**src/rtl/request_sequencer.sv**
```systemverilog
// request_sequencer: instruction/data request sequencing for the single-cycle
// MIPS datapath. Drives the memory strobes and gates PC advance so that the PC
// moves exactly once per completed instruction. Also provides a halt state, a
// saturating retired-instruction counter and a memory-wait watchdog.
module request_sequencer #(
    parameter int CNT_W   = 32,
    parameter int TIMEOUT = 1024,
    parameter int TO_W    = 16
) (
    input  logic             CLK,
    input  logic             RST,
    input  logic             ihit,
    input  logic             dhit,
    input  logic             ctr_dREN,
    input  logic             ctr_dWEN,
    input  logic             halt_in,
    output logic             iREN,
    output logic             dREN,
    output logic             dWEN,
    output logic             pc_en,
    output logic             halted,
    output logic [CNT_W-1:0] instr_count,
    output logic             mem_timeout,
    output logic             dec_err
);

    typedef enum logic [1:0] {
        RSTW    = 2'd0,
        IFETCH  = 2'd1,
        DACCESS = 2'd2,
        HALT    = 2'd3
    } state_t;

    // Watchdog thresholds. A TIMEOUT of 0 disables the flag entirely; the
    // wait counter then never leaves 0 because its hold value is 0.
    localparam logic             WD_EN     = (TIMEOUT > 0);
    localparam logic [TO_W-1:0]  WAIT_MAX  = TO_W'(TIMEOUT);
    localparam logic [TO_W-1:0]  WAIT_LAST = TO_W'((TIMEOUT > 0) ? (TIMEOUT - 1) : 0);
    localparam logic [CNT_W-1:0] CNT_MAX   = '1;

    state_t            state_reg;
    state_t            state_next;
    logic              iren_reg;
    logic              load_reg;
    logic              store_reg;
    logic              halted_reg;
    logic [CNT_W-1:0]  count_reg;
    logic [TO_W-1:0]   wait_reg;
    logic              timeout_reg;
    logic              dec_err_reg;

    // Qualified events: ihit only matters in IFETCH, dhit only in DACCESS.
    logic fetch_hit;
    logic fetch_halt;
    logic fetch_mem;
    logic fetch_plain;
    logic fetch_wait;
    logic data_done;
    logic data_wait;
    logic waiting;
    logic moving;

    assign fetch_hit   = (state_reg == IFETCH) && ihit;
    assign fetch_halt  = fetch_hit && halt_in;
    assign fetch_mem   = fetch_hit && !halt_in && (ctr_dREN || ctr_dWEN);
    assign fetch_plain = fetch_hit && !halt_in && !ctr_dREN && !ctr_dWEN;
    assign fetch_wait  = (state_reg == IFETCH) && !ihit;
    assign data_done   = (state_reg == DACCESS) && dhit;
    assign data_wait   = (state_reg == DACCESS) && !dhit;
    assign waiting     = fetch_wait || data_wait;
    assign moving      = (state_next != state_reg);

    // Next-state selection; HALT outranks a memory access on the same fetch.
    always_comb begin
        state_next = state_reg;
        case (state_reg)
            RSTW:    state_next = IFETCH;
            IFETCH: begin
                if (fetch_halt) begin
                    state_next = HALT;
                end else if (fetch_mem) begin
                    state_next = DACCESS;
                end
            end
            DACCESS: begin
                if (dhit) begin
                    state_next = IFETCH;
                end
            end
            HALT:    state_next = HALT;
            default: state_next = RSTW;
        endcase
    end

    // Sequencer state plus registered strobes: iREN tracks IFETCH, the load/store
    // latches drive dREN/dWEN for the whole data access, halted tracks HALT.
    always_ff @(posedge CLK or posedge RST) begin
        if (RST) begin
            state_reg  <= RSTW;
            iren_reg   <= 1'b0;
            load_reg   <= 1'b0;
            store_reg  <= 1'b0;
            halted_reg <= 1'b0;
        end else begin
            state_reg  <= state_next;
            iren_reg   <= (state_next == IFETCH);
            halted_reg <= (state_next == HALT);
            case (state_reg)
                IFETCH: begin
                    if (fetch_mem) begin
                        // A conflicting decode is treated as a store.
                        store_reg <= ctr_dWEN;
                        load_reg  <= ctr_dREN && !ctr_dWEN;
                    end
                end
                DACCESS: begin
                    if (dhit) begin
                        store_reg <= 1'b0;
                        load_reg  <= 1'b0;
                    end
                end
                default: begin
                    store_reg <= 1'b0;
                    load_reg  <= 1'b0;
                end
            endcase
        end
    end

    // Retired-instruction counter, saturating at all-ones.
    always_ff @(posedge CLK or posedge RST) begin
        if (RST) begin
            count_reg <= '0;
        end else if (pc_en && (count_reg != CNT_MAX)) begin
            count_reg <= count_reg + CNT_W'(1);
        end
    end

    // Wait counter: counts consecutive unsatisfied cycles in the current state
    // and holds once it reaches the threshold.
    always_ff @(posedge CLK or posedge RST) begin
        if (RST) begin
            wait_reg <= '0;
        end else if (moving || fetch_hit || data_done) begin
            wait_reg <= '0;
        end else if (waiting && (wait_reg != WAIT_MAX)) begin
            wait_reg <= wait_reg + TO_W'(1);
        end
    end

    // Sticky watchdog flag, set on the edge where the counter reaches TIMEOUT.
    always_ff @(posedge CLK or posedge RST) begin
        if (RST) begin
            timeout_reg <= 1'b0;
        end else if (WD_EN && waiting && (wait_reg == WAIT_LAST)) begin
            timeout_reg <= 1'b1;
        end
    end

    // Sticky decode-conflict flag: load and store both decoded on a fetch hit.
    always_ff @(posedge CLK or posedge RST) begin
        if (RST) begin
            dec_err_reg <= 1'b0;
        end else if (fetch_hit && ctr_dREN && ctr_dWEN) begin
            dec_err_reg <= 1'b1;
        end
    end

    // pc_en is combinational so the PC moves in the same cycle the
    // instruction completes; it can only fire in IFETCH or DACCESS.
    assign pc_en       = fetch_plain || data_done;
    assign iREN        = iren_reg;
    assign dREN        = load_reg;
    assign dWEN        = store_reg;
    assign halted      = halted_reg;
    assign instr_count = count_reg;
    assign mem_timeout = timeout_reg;
    assign dec_err     = dec_err_reg;

endmodule

```
**config.mk**
```make
export PLATFORM = asap7
export DESIGN_NAME = request_sequencer
export DESIGN_NICKNAME = d
export VERILOG_FILES = /design/src/rtl/request_sequencer.sv
export SDC_FILE = /design/constraint.sdc
export NUM_CORES = 1
export LEC_CHECK = 0
export ABC_AREA = 1
export BUFFER_PORTS_ARGS = -buffer_cell BUFx4_ASAP7_75t_R
export CORE_ASPECT_RATIO = 1.1
export CORE_MARGIN = 2
export CORE_UTILIZATION = 40
export CORNER = TC
export DETAILED_ROUTE_END_ITERATION = 10
export HOLD_SLACK_MARGIN = 8.0
export PLACE_DENSITY = 0.6
export RECOVER_POWER = 50
export SKIP_CTS_REPAIR_TIMING = 1
export SYNTH_ARGS = -nofsm -noshare
export SYNTH_HDL_FRONTEND = slang
export SYNTH_SLANG_ARGS = --single-unit
```
**constraint.sdc**
```tcl
# times in ps, capacitances in fF
create_clock -name CLK -period 470 [get_ports CLK]
set_clock_uncertainty 20 [all_clocks]
set_input_delay 47 -clock CLK [delete_from_list [all_inputs] [get_ports CLK]]
set_output_delay 47 -clock CLK [all_outputs]
set_load 1 [all_outputs]
```
## Word-level counts from Yosys, hierarchy flattened

Index checks and enable logic that the tools add are counted.

- Reductions and logical operators: 28
- Add/subtract/negate cells: 2
- Mux-type cells: 11
- Equality and inequality tests: 11

Operator list:

| operator | count |
|---|---|
| adder 32 x 1 -> 32 bit (second input constant) | 1 |
| 2-to-1 mux 16 bit | 2 |
| != test 32 bit (second input constant) | 1 |
| adder 16 x 1 -> 16 bit (second input constant) | 1 |
| == test 16 x 10 -> 1 bit (second input constant) | 1 |
| != test 16 x 11 -> 1 bit (second input constant) | 1 |
| logical AND 1 bit | 15 |
| case mux 2 bit (4 select lines) | 1 |
| == test 2 bit (second input constant) | 3 |
| 2-to-1 mux 2 bit | 3 |
| zero test 1 bit | 5 |
| logical OR 1 bit | 5 |
| == test 2 x 1 -> 1 bit (second input constant) | 2 |
| != test 2 bit (second input constant) | 2 |
| case mux 1 bit (2 select lines) | 2 |
| 2-to-1 mux 1 bit | 3 |
| zero test 2 bit | 1 |
| != test 2 bit | 1 |
| AND reduction 2 bit | 1 |
| nonzero test 2 bit | 1 |

- Register bits: 56
- Output and inout port bits: 39

## Logic depth before layout (Yosys ltp)

Gate-level depths: netlist (run 1).

- Depth after elaboration: 11
- Gate-level depth with buffers: 10
- Gate-level depth less buffers: 9

## Least setup slack after synthesis (run 1)

No wires, ideal clock.

- Kind: reg2reg
- Start: reg count_reg[1], in the netlist instr_count[1]
- End: reg count_reg[9], in the netlist instr_count[9]
- Slack: 149.4 ps
- Arrival time: 272.5 ps
- Period minus slack after synthesis: 320.6 ps
- Cell stages (with the launch flop): 9
- Required time: 421.8 ps
- Buffers on the path: 1
- Cell sequence: DFFASRHQNx1 > NOR2x2 > NAND2x2 > NOR2x2 > AND2x4 > AOI21x1 > BUFx6f > NAND2x1 > OAI21x1

- Word-level cells in the longest chain between the ends: 2
- Elaborated cells on any way between the ends: 3
- Classes of those cells: add/sub (1); eq/ne (1); reduce/logical (1)

Ends and longest elaborated chain:

| item | RTL line | RTL |
|---|---|---|
| from (decl) | 47 | `logic [CNT_W-1:0] count_reg;` |
| from (signal assigned) | 135 | `count_reg <= count_reg + CNT_W'(1);` |
| parallel branches: the longest is 2 deep, another holds adder 32 x 1 -> 32 bit | - |  |

Parallel ways; which one is timed is not known.
A chain may end at the register's enable or synchronous reset.

## Worst setup path in the final report (run 1)

- Start: reg state_reg[1]
- End: out pc_en

- Word-level cells in the longest chain between the ends: 6
- Elaborated cells on any way between the ends: 8
- Classes of those cells: eq/ne (2); reduce/logical (6)

Ends and longest elaborated chain:

| item | RTL line | RTL |
|---|---|---|
| from (decl) | 41 | `state_t state_reg;` |
| from (signal assigned) | 105 | `state_reg <= state_next;` |
| == test 2 x 1 -> 1 bit | 63 | `assign fetch_hit = (state_reg == IFETCH) && ihit;` |
| logical AND 1 bit | 63 |  |
| logical AND 1 bit (3 in a row) | 66 | `assign fetch_plain = fetch_hit && !halt_in && !ctr_dREN && !ctr_dWEN;` |
| logical OR 1 bit (*) | 171 | `assign pc_en = fetch_plain \|\| data_done;` |
| to (decl) | 20 | `output logic pc_en,` |

Mark *: on every way between the ends. The rest lies on a longest branch, timed or not.

==> flow_metrics.py, run 1 <==
metrics = {
    "clock_tree": {
        "clkSinkCount": 56,
        "clkSlewWorstSetupHoldPaths_ps": 35,
        "insertion_delay_ps": 65,
        "htreeDepth": 2,
        "cts_tree": "done",
        "cts_buffers": 5,
        "cts_max_path_buffers": 2,
        "clockRootBuffer": "BUFx4",
    },
    "worst_setup_path": {
        "worstPathCellList": "INVx1 > NOR2x2 > NAND2x1 > OAI21x1 > BUFx3 > BUFx4",
        "worstSetupEndpoint": "pc_en",
        "r2r_setup_slack_ps": 112,
        "required_ps": 403,
        "crit_family": "buffers and inverters",
        "critPathMaxFanout": 12,
        "crit_path_start": "state_reg[1]",
        "end_kind": "output port",
        "rr_worst_depth": 9,
        "cpPeakStageDelay_ps": 74,
        "cp.arrival_ps": 308,
        "critPathSlowestCell": "DFFASRHQNx1",
        "criticalPathCategory": "reg -> out",
        "reg2reg_from": "instr_count[17]",
        "worstSetupStartpointType": "flip-flop",
        "reg2reg_to": "instr_count[29]",
        "cp_num_buf_inv": 3,
        "worst-path-stages": 6,
    },
    "routing": {
        "routed_wl_um": 1280,
        "vias": 4240,
        "viasPerCell": 6.06,
        "dr.pass1.iters": 4,
        "ant_nets": 0,
        "drc": 0,
        "drt_iter0_drc": 39,
        "wire_per_inst_um": 1.83,
    },
    "timing": {
        "slew_headroom": -0.550,
        "period_share": 0.797,
        "finalCriticalPeriod_ps": 375,
        "hold_viol": 0,
        "rsz0062_at_grt": "no",
        "setup_violations": 0,
        "holdWs_ps": 10.3,
        "fin_tns_setup_ps": 0,
        "slew_viol_final": 57,
        "worst_pin_slew_ps": 496,
        "timing.fmax_mhz": 2670,
    },
    "outcome": {
        "status": "complete, but fails checks",
        "violations": "capacitance limit, slew limit",
    },
    "synthesis": {
        "yosys_most_used_dff": "DFFASRHQNx1",
        "async_flop_share": 1.00,
        "synth_comb_area_leader": "simple AND/OR/NAND/NOR gates",
        "synth-xor-area-share": 0.0579,
        "synth_warnings": 1,
        "synth_compound_area_frac": 0.143,
        "yosysTopAreaCellShare": 0.333,
        "synth_fa_ha_area_frac": 0,
        "synth.distinct_cells": 28,
        "synth_area_leaders": "DFFASRHQNx1 (33%), NOR2x1 (13%), NAND2x1 (11%), OAI21x1 (9.0%), XOR2x2 (5.8%)",
        "synthesis.area_um2": 63.7,
        "synth_top_cell_by_area": "DFFASRHQNx1",
        "synthCells": 501,
        "yosysSeqAreaShare": 0.333,
        "avgSynthCellArea_um2": 0.127,
        "ys_seq_elements": 56,
        "yosys.area_share.simple": 0.390,
    },
    "min_path": {
        "hold_path.class": "in -> reg",
    },
    "pwr": {
        "peakVddDrop_uv": 1790,
        "power.internal_mw": 0.213,
        "clockPowerShare": 0.201,
        "sequentialPowerShare": 0.384,
        "power.switching_mw": 0.179,
        "powerDensity_mw_per_mm2": 5310,
        "finalPower_mw": 0.392,
        "combPwrFrac": 0.414,
        "leakagePower_nw": 55.2,
        "switching_share": 0.457,
    },
    "layout": {
        "final_core_util": 0.476,
        "fillers": 840,
        "multi_input_area_um2": 37.6,
        "area_growth_pct": 15.7,
        "fin_nets": 610,
        "drive_above_1_share": 0.202,
        "fin_area_um2": 73.7,
        "diodes": 0,
        "register_area_um2": 21.2,
        "largest_register_ffs": 32,
    },
    "placement": {
        "dp_hpwl_um": 1040,
        "placed_area_um2": 72.4,
        "io_buffer_count": 45,
        "gp_congestion": 0.562,
    },
    "die": {
        "rows": 48,
        "fp.dieW_um": 16.0,
        "die-area_um2": 276,
        "core_um2": 155,
        "die_h_um": 17.2,
        "start_util": 0.412,
        "io_pins": 46,
    },
    "job": {
        "drv_cap": 1,
    },
    "grt": {
        "grt_usage": 0.0573,
        "grt_max_degree": 57,
        "grt_pass1_wl_um": 2060,
        "grt_pass1_vias": 4018,
        "grt_overflow": 0,
    },
}
metrics by stage:
stage | instances | setup slack (ps)
finish | 700 | 95.5
global route | 700 | 79.3
CTS | 695 | 100
detailed placement | 687 | 118
global placement | 687 | 116
floorplan | 556 | 149
power groups by stage:
stage	Sequential (mW)	Clock (mW)	Combinational [mW]
floorplan	0.148	0	0.132
global placement	0.155	0	0.163
detailed placement	0.155	0	0.164
CTS	0.151	0.0813	0.164
global route	0.152	0.0852	0.172
finish	0.151	0.0788	0.162
routing by layer:
metal	track usage	wire length, µm	up-vias
M1	-	-	1685
M6	0	0	0
M5	0.0109	19	0
M3	0.122	663	130
M2	0.125	518	2398
M7	0	0	-
M4	0.0179	80	27
worst min-delay path: cells and delay by family:
family                 cells  cell delay, ps
AND/OR/NAND/NOR            3              44
buffers and inverters      1              22
kinds of logic after synthesis:
logic type	after synthesis
other	1
and+or+nand+nor	250
DFF	56
xor gates and xnor gates	23
buffers and inverters	91
AOI/OAI and AO/OA	80
placed cells by master, fill, tap and decap left out:
cell,n
NAND2x1,83
OAI22x1,1
OR2x2,1
AOI21x1,18
INVx6,2
NOR3x1,12
BUFx3,4
DFFASRHQNx1,56
INVx8,1
AND3x1,12
INVx3,2
NAND2x2,7
OR3x1,4
BUFx2,5
AND2x2,14
OA21x2,5
AND2x4,1
AND4x1,1
XOR2x2,23
NAND3x1,16
NOR2x1,92
INVx1,75
OAI21x1,49
TIEHIx1,56
BUFx4,50
NOR2x2,7
AO21x1,7
final cells by class:
type / count / area share
multi-input combinational: 353 / 0.510
sequential: 56 / 0.288
timing repair buffer: 54 / 0.0720
inverter: 77 / 0.0465
tap: 96 / 0.0380
tie: 56 / 0.0332
clock buffer: 5 / 0.00693
clock inverter: 3 / 0.00515
cells in the mapped netlist (4+ instances only):
cell type    number
DFFASRHQNx1      56
OA21x2            5
AND2x2           14
BUFx2             8
NOR3x1           12
NOR2x2            7
AOI21x1          18
NAND2x1          83
NOR2x1           92
AND3x1           12
NAND2x2           7
XOR2x2           23
INVx1            74
NAND3x1          16
OR3x1             4
AO21x1            7
OAI21x1          49
worst min path at each step:
stage	from	endpoint	slack, ps	depth (start not counted)
2_1_floorplan	instr_count[31]	instr_count[31]	38	1
3_3_place_gp	wait_reg[1]	wait_reg[1]	40	1
3_5_place_dp	wait_reg[1]	wait_reg[1]	41	1
4_1_cts	ctr_dWEN	dREN	-11	3
5_1_grt	ihit	state_reg[0]	8	4
6_report	ihit	state_reg[0]	10	4
No activity file was read; power rests on OpenSTA's default activity.
==> inputs of run 2 (changes only) <==
==> constraint.sdc (replaced) <==
# times in ps, capacitances in fF
create_clock -name CLK -period 360 [get_ports CLK]
set_clock_uncertainty 20 [all_clocks]
set_input_delay 36 -clock CLK [delete_from_list [all_inputs] [get_ports CLK]]
set_output_delay 36 -clock CLK [all_outputs]
set_load 1 [all_outputs]
==> flow_metrics.py, run 2 (synthesized netlist as in run 1, its figures left out) <==
metrics = {
    "outcome": {
        "status": "complete, no violations",
    },
    "worst_setup_path": {
        "critPathMaxFanout": 12,
        "worstSetupStartpointType": "flip-flop",
        "required_ps": 304,
        "cp.arrival_ps": 284,
        "end_kind": "output port",
        "criticalPathCategory": "reg -> out",
    },
    "die": {
        "rows": 48,
        "io_pins": 46,
        "start_util": 0.412,
        "die-area_um2": 276,
        "fp.dieW_um": 16.0,
        "core_um2": 155,
        "die_h_um": 17.2,
    },
    "grt": {
        "grt_pass1_wl_um": 2060,
        "grt_pass1_vias": 4034,
        "grt_usage": 0.0576,
        "grt_overflow": 0,
        "grt_max_degree": 57,
    },
    "timing": {
        "slew_headroom": 0.199,
        "rsz0062_at_grt": "no",
        "timing.fmax_mhz": 2940,
        "worst_pin_slew_ps": 256,
        "period_share": 0.946,
        "slew_viol_final": 0,
        "timing.final.ws_setup_ps": 19.5,
        "hold_viol": 0,
        "setup_violations": 0,
        "finalCriticalPeriod_ps": 340,
        "fin_tns_setup_ps": 0,
    },
    "routing": {
        "drt_iter0_drc": 109,
        "vias": 4305,
        "ant_nets": 0,
        "dr.pass1.iters": 3,
        "drc": 0,
        "viasPerCell": 6.00,
        "wire_per_inst_um": 1.80,
        "routed_wl_um": 1290,
    },
    "layout": {
        "drive_above_1_share": 0.230,
        "diodes": 0,
        "final_common_cell": "NOR2x1",
        "largest_register_ffs": 32,
        "layout_common_cells": "NOR2x1 (92), NAND2x1 (82), INVx1 (73), DFFASRHQNx1 (56), TIEHIx1 (56)",
        "fin_nets": 628,
        "fillers": 871,
        "area_growth_pct": 18.2,
        "final_core_util": 0.487,
    },
    "placement": {
        "gp_congestion": 0.558,
        "io_buffer_count": 45,
        "dp_hpwl_um": 1040,
        "dp_slack_ps": 29.0,
    },
    "clock_tree": {
        "cts_buffers": 5,
        "clkSlewWorstSetupHoldPaths_ps": 32,
        "insertion_delay_ps": 62,
        "clockRootBuffer": "BUFx4",
        "cts_max_path_buffers": 2,
        "clkSinkCount": 56,
        "cts_tree": "done",
        "htreeDepth": 2,
    },
    "job": {
        "drv_cap": 0,
    },
    "pwr": {
        "leakagePower_nw": 57.3,
        "finalPower_mw": 0.535,
        "powerDensity_mw_per_mm2": 7120,
        "peakVddDrop_uv": 2220,
    },
    "min_path": {
        "hold_path.class": "in -> reg",
    },
}
-- run 2: cell types whose count changed in the layout (fill, tap and decap cells not counted), sizes merged --
cell  before  now
BUF       59   78
INV       80   79
-- run 2: critical path: stages (launching register included) --
cell and delay, ps:
DFFASRHQNx1 85, NOR2x2 29, NAND2x2 20, OAI21x1 19, BUFx4f 34, BUFx4 32
-- run 2: metrics by stage --
step / std cells / hold slack (ps) / instance area, µm²
2_1_floorplan: 556 / 27.7 / 66.1
3_3_place_gp: 694 / 41.0 / 73.1
3_5_place_dp: 694 / 41.9 / 73.1
4_1_cts: 702 / -20.4 / 74.1
5_1_grt: 718 / 20.2 / 75.2
6_report: 718 / 21.9 / 75.2
-- run 2: final timing paths --
path / start / endpoint / slack [ps] / cells after the start
min in group asynchronous: RST / dWEN / 68 / 5
max in group asynchronous: RST / instr_count[15] / 203 / 5
hold / removal: dhit / state_reg[1] / 22 / 5
setup / recovery: state_reg[0] / pc_en / 20 / 5
setup reg to reg: instr_count[17] / instr_count[6] / 27 / 8
hold reg to reg: wait_reg[1] / wait_reg[1] / 40 / 1
-- run 2: power by group --
part           internal (mW)  leakage (nW)  switching, mW
Sequential             0.161          8.60         0.0272
Combinational         0.0981          47.5          0.141
Clock                 0.0410          1.19         0.0665
Total                  0.300          57.3          0.235
-- run 2: area by class of cell --
| cell class | count | area (µm²) | area share |
|---|---|---|---|
| clock buffers | 6 | 0.714 | 0.00949 |
| clock inverters | 2 | 0.219 | 0.00291 |
| inverters | 77 | 3.46 | 0.0459 |
| multi-input cells | 353 | 37.6 | 0.500 |
| flip-flops and latches | 56 | 21.2 | 0.282 |
| well taps | 96 | 2.80 | 0.0372 |
| tie cells | 56 | 2.45 | 0.0326 |
| repair buffers | 72 | 6.75 | 0.0897 |
-- run 2: per-layer routing --
layer / GRT usage / wire [µm] / vias to the layer above
M7: 0 / 0 / -
M6: 0 / 0 / 0
M5: 0.0103 / 18 / 0
M4: 0.0199 / 89 / 25
M3: 0.123 / 676 / 150
M2: 0.124 / 503 / 2409
M1: - / - / 1721
==> inputs of run 3 (changes only) <==
--- a/config.mk
+++ b/config.mk
@@ -8,7 +8,7 @@
 export ABC_AREA = 1
 export BUFFER_PORTS_ARGS = -buffer_cell BUFx4_ASAP7_75t_R
 export CORE_ASPECT_RATIO = 1.1
-export CORE_MARGIN = 2
+export CORE_MARGIN = 1.2
 export CORE_UTILIZATION = 40
 export CORNER = TC
 export DETAILED_ROUTE_END_ITERATION = 10
==> flow_metrics.py, run 3 (synthesized netlist as in run 1, its figures left out) <==
metrics = {
    "clock_tree": {
        "insertion_delay_ps": 63,
        "cts_max_path_buffers": 2,
        "cts_buffers": 5,
        "clkSinkCount": 56,
        "cts_tree": "done",
        "clkSlewWorstSetupHoldPaths_ps": 32,
        "clockRootBuffer": "BUFx4",
        "htreeDepth": 2,
    },
    "routing": {
        "wire_per_inst_um": 1.78,
        "drt_iter0_drc": 77,
        "vias": 4293,
        "viasPerCell": 5.96,
        "routed_wl_um": 1280,
        "drc": 0,
        "ant_nets": 0,
        "dr.pass1.iters": 4,
    },
    "layout": {
        "final_common_cell": "NOR2x1",
        "fin_cells": 720,
        "diodes": 0,
        "fin_nets": 630,
        "drive_above_1_share": 0.229,
        "area_growth_pct": 18.5,
        "largest_register_ffs": 32,
        "fillers": 869,
        "fin_area_um2": 75.4,
        "layout_common_cells": "NOR2x1 (92), NAND2x1 (83), INVx1 (74), DFFASRHQNx1 (56), TIEHIx1 (56)",
    },
    "placement": {
        "dp_hpwl_um": 1030,
        "gp_congestion": 0.553,
        "placed_area_um2": 73.3,
        "io_buffer_count": 45,
        "placedCellCount": 695,
    },
    "pwr": {
        "combPwrFrac": 0.452,
        "power.switching_mw": 0.232,
        "clockPowerShare": 0.198,
        "sequentialPowerShare": 0.349,
        "peakVddDrop_uv": 2140,
        "finalPower_mw": 0.535,
        "switching_share": 0.434,
        "leakagePower_nw": 57.8,
        "powerDensity_mw_per_mm2": 7090,
        "power.internal_mw": 0.303,
    },
    "die": {
        "rows": 48,
        "fp.dieW_um": 14.4,
        "die_h_um": 15.6,
        "core_um2": 155,
        "io_pins": 46,
        "die-area_um2": 226,
        "start_util": 0.412,
    },
    "outcome": {
        "status": "complete, no violations",
    },
    "timing": {
        "setup_violations": 0,
        "finalCriticalPeriod_ps": 344,
        "hold_viol": 0,
        "slew_headroom": 0.291,
        "period_share": 0.955,
        "timing.fmax_mhz": 2910,
        "slew_viol_final": 0,
        "worst_pin_slew_ps": 227,
    },
    "grt": {
        "grt_pass1_vias": 4075,
        "grt_max_degree": 32,
        "grt_pass1_wl_um": 2040,
        "grt_overflow": 0,
        "grt_usage": 0.0704,
    },
    "worst_setup_path": {
        "required_ps": 304,
        "end_kind": "output port",
        "cp.arrival_ps": 288,
        "criticalPathCategory": "reg -> out",
        "worstSetupStartpointType": "flip-flop",
        "critPathMaxFanout": 12,
    },
    "job": {
        "drv_cap": 0,
    },
    "min_path": {
        "hold_path.class": "in -> reg",
    },
}
## run 3: cell count changes in the layout (fill, tap and decap cells not counted), sizes merged
cell / delta
BUF: +2
## run 3: final cells by class
cell class                 instances  area, µm²  area share
tap                               96       2.80      0.0371
inverter                          77       3.44      0.0456
clock inverter                     2      0.219     0.00290
sequential                        56       21.2       0.281
multi-input combinational        353       37.6       0.498
timing repair buffer              74       7.00      0.0928
clock buffer                       6      0.714     0.00947
tie                               56       2.45      0.0325
## run 3: routing by layer
layer	routed length, µm	track usage	vias to the layer above
M2	490	0.147	2384
M4	73	0.0204	27
M7	0	0	-
M5	23	0.0154	0
M3	693	0.156	157
M1	-	-	1725
M6	0	0	0
## run 3: worst paths after layout
path	from	end	slack, ps	depth (start not counted)
setup reg to reg	instr_count[25]	instr_count[28]	16	9
hold reg to reg	instr_count[31]	instr_count[31]	39	1
setup / recovery	state_reg[1]	pc_en	16	6
max in group asynchronous	RST	instr_count[22]	117	5
hold / removal	ihit	mem_timeout	8	4
min in group asynchronous	RST	dREN	44	4
## run 3: metrics by stage
step / hold WS [ps] / TNS, ps / setup slack (ps) / util
5_1_grt: 8.01 / -0.692 / -0.692 / 0.488
6_report: 8.29 / 0 / 16.4 / 0.488
3_3_place_gp: 40.7 / 0 / 25.7 / 0.474
3_5_place_dp: 41.1 / 0 / 21.7 / 0.474
2_1_floorplan: 27.7 / 0 / 39.4 / -
4_1_cts: -20.4 / 0 / 4.24 / 0.480
## run 3: critical path, cell delays in order (launching register included)
cell	delay, ps
DFFASRHQNx1	75
INVx2	21
NOR2x2	16
NAND2x1	25
OAI21x1	21
BUFx4f	34
BUFx4	32
## run 3: power by group through the flow
stage	clock [mW]	combinational [mW]	sequential, mW
2_1_floorplan	0	0.172	0.194
3_3_place_gp	0	0.234	0.192
3_5_place_dp	0	0.235	0.192
4_1_cts	0.110	0.235	0.187
5_1_grt	0.114	0.255	0.189
6_report	0.106	0.242	0.187
